### config.mk
export PLATFORM = asap7
export DESIGN_NAME = dtw_mem_arb
export DESIGN_NICKNAME = d
export VERILOG_FILES = /design/src/rtl/dtw_pkg.sv /design/src/rtl/dtw_rr_pick.sv /design/src/rtl/dtw_mem_arb.sv
export SDC_FILE = /design/constraint.sdc
export NUM_CORES = 1
export LEC_CHECK = 0
export ABC_AREA = 1
export BUFFER_PORTS_ARGS = -buffer_cell BUFx2_ASAP7_75t_R
export CAP_MARGIN = 25
export CORE_ASPECT_RATIO = 2
export CORE_UTILIZATION = 50
export CORNER = TC
export CTS_CLUSTER_DIAMETER = 20
export DETAILED_ROUTE_END_ITERATION = 8
export PLACE_DENSITY = 0.84
export SLEW_MARGIN = 20
export SYNTH_ARGS = -nofsm -noshare
export SYNTH_HDL_FRONTEND = slang
export SYNTH_HIERARCHICAL = 1
export SYNTH_MINIMUM_KEEP_SIZE = 0
export SYNTH_SLANG_ARGS = --single-unit
export TNS_END_PERCENT = 30
### constraint.sdc
# times in ps, capacitances in fF
create_clock -name clk -period 380 [get_ports clk]
set_clock_uncertainty 20 [all_clocks]
set_input_delay 95 -clock clk [delete_from_list [all_inputs] [get_ports clk]]
set_output_delay 95 -clock clk [all_outputs]
set_load 2 [all_outputs]
### src/rtl/dtw_pkg.sv
// dtw_pkg: shared requester ids, arbiter state encoding and pointer rotation helper.
package dtw_pkg;
    localparam int REQ_HOST = 0;
    localparam int REQ_CTRL = 1;
    localparam int REQ_BT   = 2;
    localparam int NREQ     = 3;

    typedef enum logic {IDLE, BURST} arb_state_t;

    function automatic logic [1:0] rr_next(input logic [1:0] i);
        return (i == 2'd2) ? 2'd0 : i + 2'd1;
    endfunction
endpackage

### src/rtl/dtw_rr_pick.sv
// dtw_rr_pick: combinational rotating-priority picker over three requesters.
module dtw_rr_pick
    import dtw_pkg::*;
(
    input  logic [2:0] req,
    input  logic [1:0] ptr,
    output logic [2:0] win,
    output logic [1:0] idx
);
    logic [1:0] c1, c2;
    always_comb begin
        c1  = rr_next(ptr);
        c2  = rr_next(c1);
        idx = req[ptr] ? ptr : req[c1] ? c1 : c2;
        win = (req == 3'b000) ? 3'b000 : 3'b001 << idx;
    end
endmodule

### src/rtl/dtw_mem_arb.sv
// dtw_mem_arb: round-robin burst arbiter for the shared template/result SRAM port.
// Optional DTW_ARB_STATS_EN adds accepted-beat and worst-wait statistics outputs.
module dtw_mem_arb
    import dtw_pkg::*;
#(
    parameter int AW        = 10,
    parameter int DW        = 32,
    parameter int MAX_BURST = 8
) (
    input  logic          clk,
    input  logic          nrst,
    input  logic [2:0]    req_i,
    input  logic [2:0]    we_i,
    input  logic [2:0]    last_i,
    input  logic [3*AW-1:0] addr_i,
    input  logic [3*DW-1:0] wdata_i,
    output logic [2:0]    gnt_o,
    output logic [2:0]    rvalid_o,
    output logic [DW-1:0] rdata_o,
    output logic [AW-1:0] addr_o,
    input  logic [DW-1:0] data_i,
    output logic [DW-1:0] data_o,
    output logic          data_tri_ena,
    output logic          WR_o,
    output logic          CS_o
`ifdef DTW_ARB_STATS_EN
    ,
    output logic [3*16-1:0] stat_gnt_o,
    output logic [15:0]     stat_wait_o
`endif
);
    arb_state_t state;
    logic [1:0] ptr, own, win_idx;
    logic [2:0] win, rd_tag;
    logic [7:0] bcnt;
    logic       acc;

    dtw_rr_pick u_pick (.req(req_i), .ptr(ptr), .win(win), .idx(win_idx));

    assign acc     = (state == BURST) && req_i[own];
    // The SRAM drives data_i in the cycle after the strobe, so read data passes straight through.
    assign rdata_o = (rvalid_o != 3'b000) ? data_i : '0;

    always_ff @(posedge clk or negedge nrst) begin
        if (!nrst) begin
            state        <= IDLE;
            ptr          <= '0;
            own          <= '0;
            bcnt         <= '0;
            gnt_o        <= '0;
            rd_tag       <= '0;
            rvalid_o     <= '0;
            addr_o       <= '0;
            data_o       <= '0;
            data_tri_ena <= 1'b0;
            WR_o         <= 1'b0;
            CS_o         <= 1'b0;
        end else begin
            CS_o         <= acc;
            WR_o         <= acc && we_i[own];
            data_tri_ena <= acc && we_i[own];
            rd_tag       <= (acc && !we_i[own]) ? gnt_o : 3'b000;
            rvalid_o     <= rd_tag;
            if (state == IDLE) begin
                if (req_i != 3'b000) begin
                    gnt_o <= win;
                    own   <= win_idx;
                    bcnt  <= '0;
                    ptr   <= rr_next(win_idx);
                    state <= BURST;
                end
            end else if (acc) begin
                addr_o <= addr_i[own*AW +: AW];
                data_o <= wdata_i[own*DW +: DW];
                bcnt   <= bcnt + 8'd1;
                if (last_i[own] || bcnt == 8'(MAX_BURST - 1)) begin
                    gnt_o <= '0;
                    state <= IDLE;
                end
            end else begin
                gnt_o <= '0;
                state <= IDLE;
            end
        end
    end

`ifdef DTW_ARB_STATS_EN
    logic [15:0] wcnt [NREQ];
    logic [15:0] wnx  [NREQ];
    logic [15:0] wmax;
    always_comb begin
        wmax = stat_wait_o;
        for (int i = 0; i < NREQ; i++) begin
            wnx[i] = (req_i[i] && !gnt_o[i]) ? ((wcnt[i] == 16'hFFFF) ? wcnt[i] : wcnt[i] + 16'd1) : 16'd0;
            if (wnx[i] > wmax) wmax = wnx[i];
        end
    end
    always_ff @(posedge clk or negedge nrst) begin
        if (!nrst) begin
            for (int i = 0; i < NREQ; i++) wcnt[i] <= '0;
            stat_gnt_o  <= '0;
            stat_wait_o <= '0;
        end else begin
            for (int i = 0; i < NREQ; i++) wcnt[i] <= wnx[i];
            stat_wait_o <= wmax;
            if (acc && stat_gnt_o[own*16 +: 16] != 16'hFFFF)
                stat_gnt_o[own*16 +: 16] <= stat_gnt_o[own*16 +: 16] + 16'd1;
        end
    end
`endif
endmodule

==> results of run 1 <==
-- flip-flops by register name, indices dropped and copies added, names as in the netlist, 2 cells and up --
register,cells
bcnt,8
rd_tag,3
own,2
ptr,2
rvalid_o,3
gnt_o,3
data_o,32
addr_o,10
-- stage by stage --
stage               cell area, um2  hold slack (ps)  power [mW]  setup slack (ps)  util [%]
floorplan                    72.05            26.63       1.064             97.58         -
CTS                          93.78            23.99       1.392             18.98     68.92
finish                       93.78            23.77       1.387             16.95     68.92
global placement             91.90            26.90       1.226             47.96     67.53
global route                 93.78            24.75       1.440             9.967     68.92
detailed placement           91.90            26.91       1.233             43.74     67.53
-- worst min-delay path by stage --
stage	cells after the start	end	start
finish	1	rvalid_o[2]$_DFF_PN0_	rd_tag[2]$_DFF_PN0_
global route	1	rvalid_o[2]$_DFF_PN0_	rd_tag[2]$_DFF_PN0_
CTS	1	rvalid_o[2]$_DFF_PN0_	rd_tag[2]$_DFF_PN0_
detailed placement	1	rvalid_o[0]$_DFF_PN0_	rd_tag[0]$_DFF_PN0_
global placement	1	rvalid_o[1]$_DFF_PN0_	rd_tag[1]$_DFF_PN0_
floorplan	1	rvalid_o[0]$_DFF_PN0_	rd_tag[0]$_DFF_PN0_
-- power by group --
part | leakage, nW | internal (mW) | total [mW] | switching [mW]
sequential | 10.6 | 0.295 | 0.332 | 0.0376
combinational | 57.1 | 0.423 | 0.895 | 0.472
clock | 2.44 | 0.0914 | 0.160 | 0.0688
total | 70.1 | 0.809 | 1.39 | 0.578
-- area by class of cell --
type                            instances  area [um2]
Tie cell                               66       2.887
Multi-Input combinational cell        386       35.71
Clock buffer                           15       1.881
Tap cell                              122       3.558
Fill cell                             785       42.30
Timing Repair Buffer                  263       19.70
Inverter                              112       5.030
Sequential cell                        66       25.02
-- cell families (layout without fill, tap and decap cells) --
kind of cell / count (synthesis) / count (layout) / synth area share, %
flip-flops: 66 / 66 / 36.15
other: 1 / 66 / 0.06320
AO/OA/AOI/OAI: 164 / 164 / 22.29
XOR/XNOR: 1 / 1 / 0.2317
AND/OR/NAND/NOR: 221 / 221 / 29.07
buffers and inverters: 151 / 390 / 12.20
-- routing by layer --
| metal | up-vias | global-route usage (%) | share of wire, % | routed length [um] |
|---|---|---|---|---|
| M1 | 2421 | - | - | - |
| M2 | 3077 | 20.33 | 30 | 544 |
| M3 | 402 | 25.45 | 52 | 941 |
| M4 | 149 | 3.909 | 9.3 | 169 |
| M5 | 0 | 6.046 | 8.9 | 161 |
| M6 | 0 | 0 | 0 | 0 |
| M7 | - | 0 | 0 | 0 |
-- critical path: stages, from the launching register on --
cell and delay (ps):
DFFASRHQNx1 62, AND3x1 32, BUFx6f 38, NOR2x1 18, BUFx2 26
-- Yosys cell counts, drive strengths merged, types with 2 or more instances --
| cell type | count |
|---|---|
| DFFASRHQN | 66 |
| AND3 | 49 |
| OR3 | 2 |
| OAI21 | 16 |
| AO21 | 133 |
| AND2 | 91 |
| NAND2 | 20 |
| OA21 | 3 |
| NAND3 | 4 |
| INV | 112 |
| AOI21 | 9 |
| NOR2 | 53 |
| BUF | 39 |
==> qor.csv, run 1 <==
stage;metric;value;unit
finish;syn_to_final_growth;35.50;%
placement;gp_congestion;0.5789;
cts;postCtsSetupBuffers;0;
sta;hold_viol_final;0;
critical_path;end_kind;output port;
grt;grt_max_degree;52;
route;avgRoutedWirePerCell;1.765;um
grt;overflow;0;
cts;clock_latency;61;ps
cts;cts_tree;built;
sta;period_share;95.54;%
cts;numCtsBuffers;9;
placement;hpwl;1488;um
pwr;p_leak;70.08;nW
grt;grt_pass1_wl;2810;um
placement;numPortBuffers;251;
floorplanning;rows;61;
finish;drive_gt1_share;43.50;%
finish;layout_commonest_cell;BUFx2;
critical_path;path_max_fanout;32;
sta;rsz0062_at_grt;false;
grt;grt_pass1_vias;5859;
sta;min_period;363.1;ps
cts;cts.repair.resized;0;
outcome;outcome;complete, no violations;
critical_path;arrival;248;ps
floorplanning;die_y;18.64;um
synth;synth_area_leaders;DFFASRHQNx1 (36%), AO21x1 (16%), AND2x2 (12%);
sta;setup_viol;0;
route;drtPass1Iterations;3;
synth;avgSynthCellArea;0.1146;um2
route;drt_iter0_drc;114;
floorplanning;initial_core_util;50.86;%
pwr;ir_worst_vdd;4.230;mV
synth;synth_area;69.21;um2
critical_path;cp-start-kind;flip-flop;
synth;synth_ff_type;DFFASRHQNx1;
critical_path;worstSetupPathType;flip-flop to output port;
route;antenna_left;0;
finish;nets;1073;
synth;synth_cell_types;29;
synth;synth_top_cell_by_area;DFFASRHQNx1;
cts;cts_hold_buf;0;
critical_path;endpoint;rdata_o[21];
placement;dp_cells;1015;
cts;numClockSinks;66;
sta;tns;0;ps
grt;grtUsageTotal;11.43;%
critical_path;reg2reg_from;own[0]$_DFFE_PN0P_;
sta;slew_violations;0;
finish;layout.cells.non_filler;1030;
min_path;hold_path.class;flip-flop to flip-flop;
route;num_vias;6049;
route;routed_wl;1818;um
sta;max-slew-margin-rel;56.35;%
cts;cts.reportedPaths.clkPinSlew;20;ps
synth;ys_seq_area_share;36.15;%
cts;cts_root_buf;BUFx4;
cts;h-tree-depth;3;
critical_path;cp_data_required_time;265;ps
finish;final_cell_mix;BUFx2 (253), AO21x1 (123), INVx1 (107);
critical_path;crit_start;rvalid_o[1]$_DFF_PN0_;
floorplanning;die-area;192.3;um2
sta;max_freq;2754;MHz
synth;synthArstFlopShare;100.0;%
synth;synth_top_area_share;36.15;%
critical_path;reg2reg_depth;7;
floorplanning;core-area;136.1;um2
synth;yosysWarnings;33;
floorplanning;io-pin-count;252;
sta;worst_pin_slew;139.7;ps
cts;cts.path.max_buffers;2;
finish;diodes;0;
synth;ys_ff_latch;66;
route;viasPerCell;5.873;
pwr;powerDensity;14790;nW/um2
synth;netlist_instances;604;
floorplanning;die_x;10.32;um
flow_run;drv_cap;0;
critical_path;r2r-end;bcnt[0]$_DFFE_PN0P_;
route;drc_errors;0;
critical_path;regToRegSetupSlack;61;ps
No activity file was read; power rests on OpenSTA's default activity.
==> run 2, diff against run 1 <==
ABC_AREA = default   (was 1)
PLACE_DENSITY = 0.85   (was 0.84)
==> run 2 against run 1 <==
  * Sequential share of layout area increased by 1.3 points
  * Largest power group unchanged
  * Register-to-register slack got worse by 19 ps
  * Critical path type unchanged
  * Fmax decreased by 1.8%
  * Synthesized cell count decreased by 15%
  * Combinational power increased by 1%
  * Final cell count decreased by 8.9%
  * Clock power increased by 2%
  * Setup slack got worse by 6.7 ps
==> qor.csv, run 2 <==
stage;metric;value;unit;change
critical_path;path_max_fanout;32;;unchanged
synth;yosysWarnings;33;;unchanged
critical_path;regToRegSetupSlack;42;ps;-19 ps
cts;h-tree-depth;3;;unchanged
floorplanning;rows;59;;-3.3%
critical_path;cp-start-kind;flip-flop;;
synth;avgSynthCellArea;0.1260;um2;+9.9%
critical_path;end_kind;output port;;
min_path;hold_path.class;input port to async pin;;
floorplanning;die_y;18.12;um;-2.8%
placement;hpwl;1511;um;+1.6%
placement;gp_congestion;0.5901;;+1.9%
synth;netlist_instances;516;;-15%
synth;synth_ff_type;DFFASRHQNx1;;
cts;cts_tree;built;;
finish;num-fill-cells;700;;-11%
placement;numPortBuffers;251;;unchanged
cts;postCtsSetupBuffers;0;;unchanged
cts;cts_hold_buf;0;;unchanged
floorplanning;die-area;182.4;um2;-5.2%
route;viasPerCell;6.440;;+9.7%
route;drtPass1Iterations;4;;+1
route;avgRoutedWirePerCell;1.997;um;+13%
critical_path;r2r-end;gnt_o[0]$_DFFE_PN0P_;;
finish;layout.cells.non_filler;938;;-8.9%
sta;slew_violations;0;;unchanged
synth;synth_top_cell_by_area;DFFASRHQNx1;;
finish;drive_gt1_share;50.85;%;+7.4 points
pwr;powerDensity;16020;nW/um2;+8.3%
synth;synth_xor_area_share;0;%;-0.23 points
grt;top_usage_layer;M3;;
cts;clock_latency;62;ps;about the same
route;drc_errors;0;;unchanged
pwr;ir_worst_vdd;5.202;mV;+23%
grt;gr-usage-m3;27.46;%;+2.0 points
cts;cts.reportedPaths.clkPinSlew;21;ps;about the same
grt;grtUsageTotal;12.31;%;+0.88 points
critical_path;crit_start;rvalid_o[0]$_DFF_PN0_;;
finish;final_cell_mix;BUFx2 (253), AO21x1 (99), AND2x2 (80);;
grt;overflow;0;;unchanged
floorplanning;die_x;10.06;um;-2.5%
route;num_vias;6041;;-0.13%
synth;ys_seq_area_share;38.49;%;+2.3 points
sta;tns;0;ps;unchanged
synth;synth_compound_area_share;32.97;%;+11 points
critical_path;reg2reg_depth;5;;-2
critical_path;reg2reg_from;own[0]$_DFFE_PN0P_;;
finish;seq_area;25.02;um2;unchanged
sta;worst_pin_slew;136.6;ps;-3.079 ps
floorplanning;core-area;127.3;um2;-6.4%
route;drt_iter0_drc;163;;+43%
finish;diodes;0;;unchanged
sta;period_share;97.32;%;+1.8 points
grt;grt_pass1_vias;5883;;+0.41%
synth;synth_area_leaders;DFFASRHQNx1 (38%), AO21x1 (13%), AND2x2 (11%);;
finish;nets;984;;-8.3%
cts;numClockSinks;66;;unchanged
grt;grt.m4_usage;3.869;%;-0.040 points
floorplanning;initial_core_util;51.05;%;+0.19 points
finish;largest_reg_flops;32;;unchanged
grt;grt_use_m2;22.66;%;+2.3 points
synth;synth_top_area_share;38.49;%;+2.3 points
sta;max_freq;2704;MHz;-1.8%
synth;ys_ff_latch;66;;unchanged
finish;multi_input_area;33.30;um2;-6.7%
floorplanning;io-pin-count;252;;unchanged
sta;min_period;369.8;ps;+6.746 ps
synth;synth_area;65.00;um2;-6.1%
finish;syn_to_final_growth;37.71;%;
synth;synthArstFlopShare;100.0;%;unchanged
cts;cts.repair.resized;0;;unchanged
synth;yosys.area_share.simple;18.26;%;-11 points
sta;max-slew-margin-rel;57.31;%;+0.96 points
cts;numCtsBuffers;9;;unchanged
route;antenna_left;0;;unchanged
placement;dp_cells;922;;-9.2%
critical_path;worstSetupPathType;flip-flop to output port;;
sta;rsz0062_at_grt;false;;
outcome;outcome;complete, no violations;;
synth;netlist_top_cells_count;AO21x1 (99), AND2x2 (80), INVx1 (69);;
finish;layout_commonest_cell;BUFx2;;
cts;cts_root_buf;BUFx4;;
synth;synth_comb_area_leader;compound AO/OA/AOI/OAI gates;;
sta;hold_viol_final;0;;unchanged
synth;post-synth-top-count-cell;AO21x1;;
grt;grt_pass1_wl;2834;um;+0.85%
sta;setup_viol;0;;unchanged
synth;synthAdderAreaFrac;0;%;unchanged
critical_path;arrival;255;ps;+7 ps
synth;synth_cell_types;33;;+14%
critical_path;cp_data_required_time;265;ps;about the same
flow_run;drv_cap;0;;unchanged
finish;reg.largest.list;data_o (32), addr_o (10), bcnt (8);;
grt;grt_max_degree;47;;-9.6%
finish;regMostFlops;data_o;;
route;routed_wl;1873;um;+3.0%
cts;cts.path.max_buffers;2;;unchanged
pwr;p_leak;65.31;nW;-6.8%
[run 2: worst max-delay path: stages, from the launching register on]
cell	delay, ps
DFFASRHQNx1	60
INVx1	13
OR3x1	29
BUFx5	37
AND2x2	29
BUFx2	21
[run 2: per-stage QoR]
step / cell area, um2 / total power, mW / setup slack (ps) / hold WS [ps] / util (%)
detailed placement: 87.48 / 1.273 / 30.22 / 28.81 / 68.71
CTS: 89.48 / 1.433 / 2.829 / 21.92 / 70.28
finish: 89.51 / 1.434 / 10.20 / 19.61 / 70.30
global placement: 87.48 / 1.257 / 35.92 / 27.33 / 68.71
floorplan: 67.84 / 1.085 / 89.77 / 26.63 / -
global route: 89.51 / 1.481 / 0.7952 / 20.36 / 70.30
[run 2: power breakdown]
group / internal [mW] / switching, mW / leakage [nW]
clock: 0.0955 / 0.0681 / 2.54
sequential: 0.327 / 0.0380 / 11.4
combinational: 0.447 / 0.458 / 51.4
total: 0.870 / 0.564 / 65.3
[run 2: cells by family after synthesis]
| family | count (synthesis) |
|---|---|
| buffers and inverters | 113 |
| AOI/OAI and AO/OA | 206 |
| and+or+nand+nor | 130 |
| other | 1 |
| DFF | 66 |
[run 2: worst max-delay path by stage]
stage                     depth (start not counted)                      to  slack [ps]
final                                             5             rdata_o[29]          10
after global routing                              5             rdata_o[29]         0.8
after CTS                                         5             rdata_o[21]           3
after detailed placement                          6  data_o[29]$_DFFE_PN0P_          30
after global placement                            6  data_o[26]$_DFFE_PN0P_          36
after floorplan                                   6     bcnt[2]$_DFFE_PN0P_          90
[run 2: final cells by class]
type | count | share of cell area, %
multi-input combinational | 336 | 37.20
sequential | 66 | 27.95
timing repair buffer | 265 | 22.04
tap | 118 | 3.844
inverter | 71 | 3.502
tie | 66 | 3.225
clock buffer | 16 | 2.232
[run 2: metal layers]
metal / vias up / wire, um
M1: 2284 / -
M2: 3125 / 530
M3: 504 / 965
M4: 128 / 240
M5: 0 / 137
M6: 0 / 0
M7: - / 0
==> run 3, diff against run 2 <==
PLACE_DENSITY = 0.9   (was 0.85)
==> run 3 against run 2 <==
  * Utilization shrank 0.21 points
  * Register-to-register slack lost 7 ps
  * Final cell count is the same
  * Sequential power is essentially flat
  * Hold slack gained 4.4 ps
  * Sequential share of layout area grew 0.082 points
  * Flip-flop and latch count is the same
  * Highest routed layer unchanged
==> qor.csv, run 3 (same netlist as run 2, synthesis figures left out) <==
stage;metric;value;unit;change
route;routed_wl;1909;um;+1.9%
floorplanning;die-area;182.4;um2;unchanged
outcome;outcome;complete, no violations;;
route;drt_iter0_drc;93;;-43%
floorplanning;initial_core_util;51.05;%;unchanged
sta;period_share;96.42;%;-0.89 points
pwr;ir_worst_vdd;5.373;mV;+3.3%
sta;setup_viol;0;;unchanged
route;drc_errors;0;;unchanged
sta;hold_viol_final;0;;unchanged
floorplanning;die_y;18.12;um;unchanged
finish;syn_to_final_growth;37.30;%;
grt;grt.m4_usage;3.982;%;+0.11 points
sta;worst_pin_slew;145.9;ps;+9.324 ps
pwr;total_power;1.421;mW;-0.88%
critical_path;crit_start;rvalid_o[0]$_DFF_PN0_;;
grt;grt_use_m2;22.23;%;-0.44 points
cts;cts.reportedPaths.clkPinSlew;20;ps;about the same
finish;layout_commonest_cell;BUFx2;;
cts;cts.path.max_buffers;2;;unchanged
critical_path;cp_data_required_time;265;ps;about the same
route;drtPass1Iterations;3;;-1
critical_path;reg2reg_from;own[0]$_DFFE_PN0P_;;
critical_path;worstSetupPathType;flip-flop to output port;;
floorplanning;rows;59;;unchanged
finish;largest_reg_flops;32;;unchanged
finish;final_cell_mix;BUFx2 (254), AO21x1 (99), AND2x2 (80);;
route;avgRoutedWirePerCell;2.035;um;+1.9%
sta;slew_violations;0;;unchanged
pwr;switching_share;40.02;%;+0.70 points
pwr;p_comb_share;64.0;%;+0.9 points
sta;max_freq;2729;MHz;+0.93%
critical_path;cp-start-kind;flip-flop;;
placement;numPortBuffers;251;;unchanged
floorplanning;die_x;10.06;um;unchanged
route;viasPerCell;6.428;;-0.20%
pwr;p_int;852.5;uW;-2.0%
cts;postCtsSetupBuffers;0;;unchanged
critical_path;path_max_fanout;32;;unchanged
grt;grt_pass1_vias;6154;;+4.6%
cts;numClockSinks;66;;unchanged
route;num_vias;6029;;-0.20%
floorplanning;io-pin-count;252;;unchanged
cts;cts_tree;built;;
grt;grtUsageTotal;12.71;%;+0.39 points
pwr;clkPwrFrac;10.5;%;-0.9 points
route;antenna_left;0;;unchanged
finish;diodes;0;;unchanged
finish;reg.largest.list;data_o (32), addr_o (10), bcnt (8);;
min_path;hold_path.class;flip-flop to flip-flop;;
sta;min_period;366.4;ps;-3.392 ps
sta;tns;0;ps;unchanged
cts;cts.repair.resized;0;;unchanged
critical_path;arrival;251;ps;-3 ps
cts;cts_root_buf;BUFx4;;
sta;max-slew-margin-rel;54.40;%;-2.9 points
finish;drive_gt1_share;50.85;%;unchanged
floorplanning;core-area;127.3;um2;unchanged
flow_run;drv_cap;0;;unchanged
finish;regMostFlops;data_o;;
sta;rsz0062_at_grt;false;;
critical_path;end_kind;output port;;
min_path;hp-start;rd_tag[0]$_DFF_PN0_;;
pwr;p_seq_share;25.5;%;about the same
finish;nets;984;;unchanged
grt;gr-usage-m3;28.24;%;+0.79 points
pwr;p_leak;64.93;nW;-0.59%
cts;h-tree-depth;3;;unchanged
grt;top_usage_layer;M3;;
grt;grt_pass1_wl;2936;um;+3.6%
grt;grt_max_degree;67;;+43%
cts;numCtsBuffers;9;;unchanged
placement;hpwl;1559;um;+3.2%
grt;overflow;0;;unchanged
cts;clock_latency;62;ps;about the same
placement;gp_congestion;0.5917;;+0.27%
pwr;p_sw;568.8;uW;+0.89%
cts;cts_hold_buf;0;;unchanged
pwr;powerDensity;15930;nW/um2;-0.58%
finish;num-fill-cells;714;;+2.0%
run 3: worst paths after layout:
kind,end,slack (ps),cells past startpoint
max,rdata_o[12],14,5
min,rvalid_o[0]$_DFF_PN0_,24,1
max reg2reg,data_o[23]$_DFFE_PN0P_,36,5
min reg2reg,rvalid_o[0]$_DFF_PN0_,24,1
max in group asynchronous,addr_o[4]$_DFFE_PN0P_,265,2
min in group asynchronous,data_o[21]$_DFFE_PN0P_,29,2
run 3: worst max-delay path: stages (launching register included):
cell	delay [ps]
DFFASRHQNx1	61
INVx1	14
OR3x1	33
BUFx6f	29
AND2x2	27
BUFx2	21
run 3: layout make-up:
class / instances / area, um2 / share of cell area (%)
Multi-Input combinational cell: 336 / 33.30 / 37.31
Sequential cell: 66 / 25.02 / 28.03
Timing Repair Buffer: 265 / 19.70 / 22.07
Tap cell: 118 / 3.441 / 3.856
Inverter: 71 / 3.135 / 3.512
Tie cell: 66 / 2.887 / 3.235
Clock buffer: 15 / 1.691 / 1.895
Clock inverter: 1 / 0.07290 / 0.08169
run 3: metrics by stage:
stage	instances	instance area (um2)	util [%]	hold slack (ps)	setup WS (ps)
2_1_floorplan	581	67.84	-	26.63	89.77
3_3_place_gp	922	87.42	68.67	27.51	40.56
3_5_place_dp	922	87.42	68.67	28.18	32.59
4_1_cts	938	89.19	70.05	24.95	0.2545
5_1_grt	938	89.24	70.10	27.08	3.200
6_report	938	89.24	70.10	23.98	13.59
run 3: metal layers:
| metal | routed length [um] | share of wire (%) | vias to the layer above |
|---|---|---|---|
| M7 | 0 | 0 | - |
| M6 | 0 | 0 | 0 |
| M5 | 172 | 9.0 | 0 |
| M4 | 239 | 13 | 156 |
| M3 | 1000 | 52 | 503 |
| M2 | 497 | 26 | 3086 |
| M1 | - | - | 2284 |
run 3: power groups by stage:
stage,logic [mW],clock network [mW],registers (mW)
CTS,0.908,0.149,0.363
global route,0.949,0.156,0.367
finish,0.910,0.149,0.362
global placement,0.890,0,0.367
floorplan,0.724,0,0.361
detailed placement,0.906,0,0.368
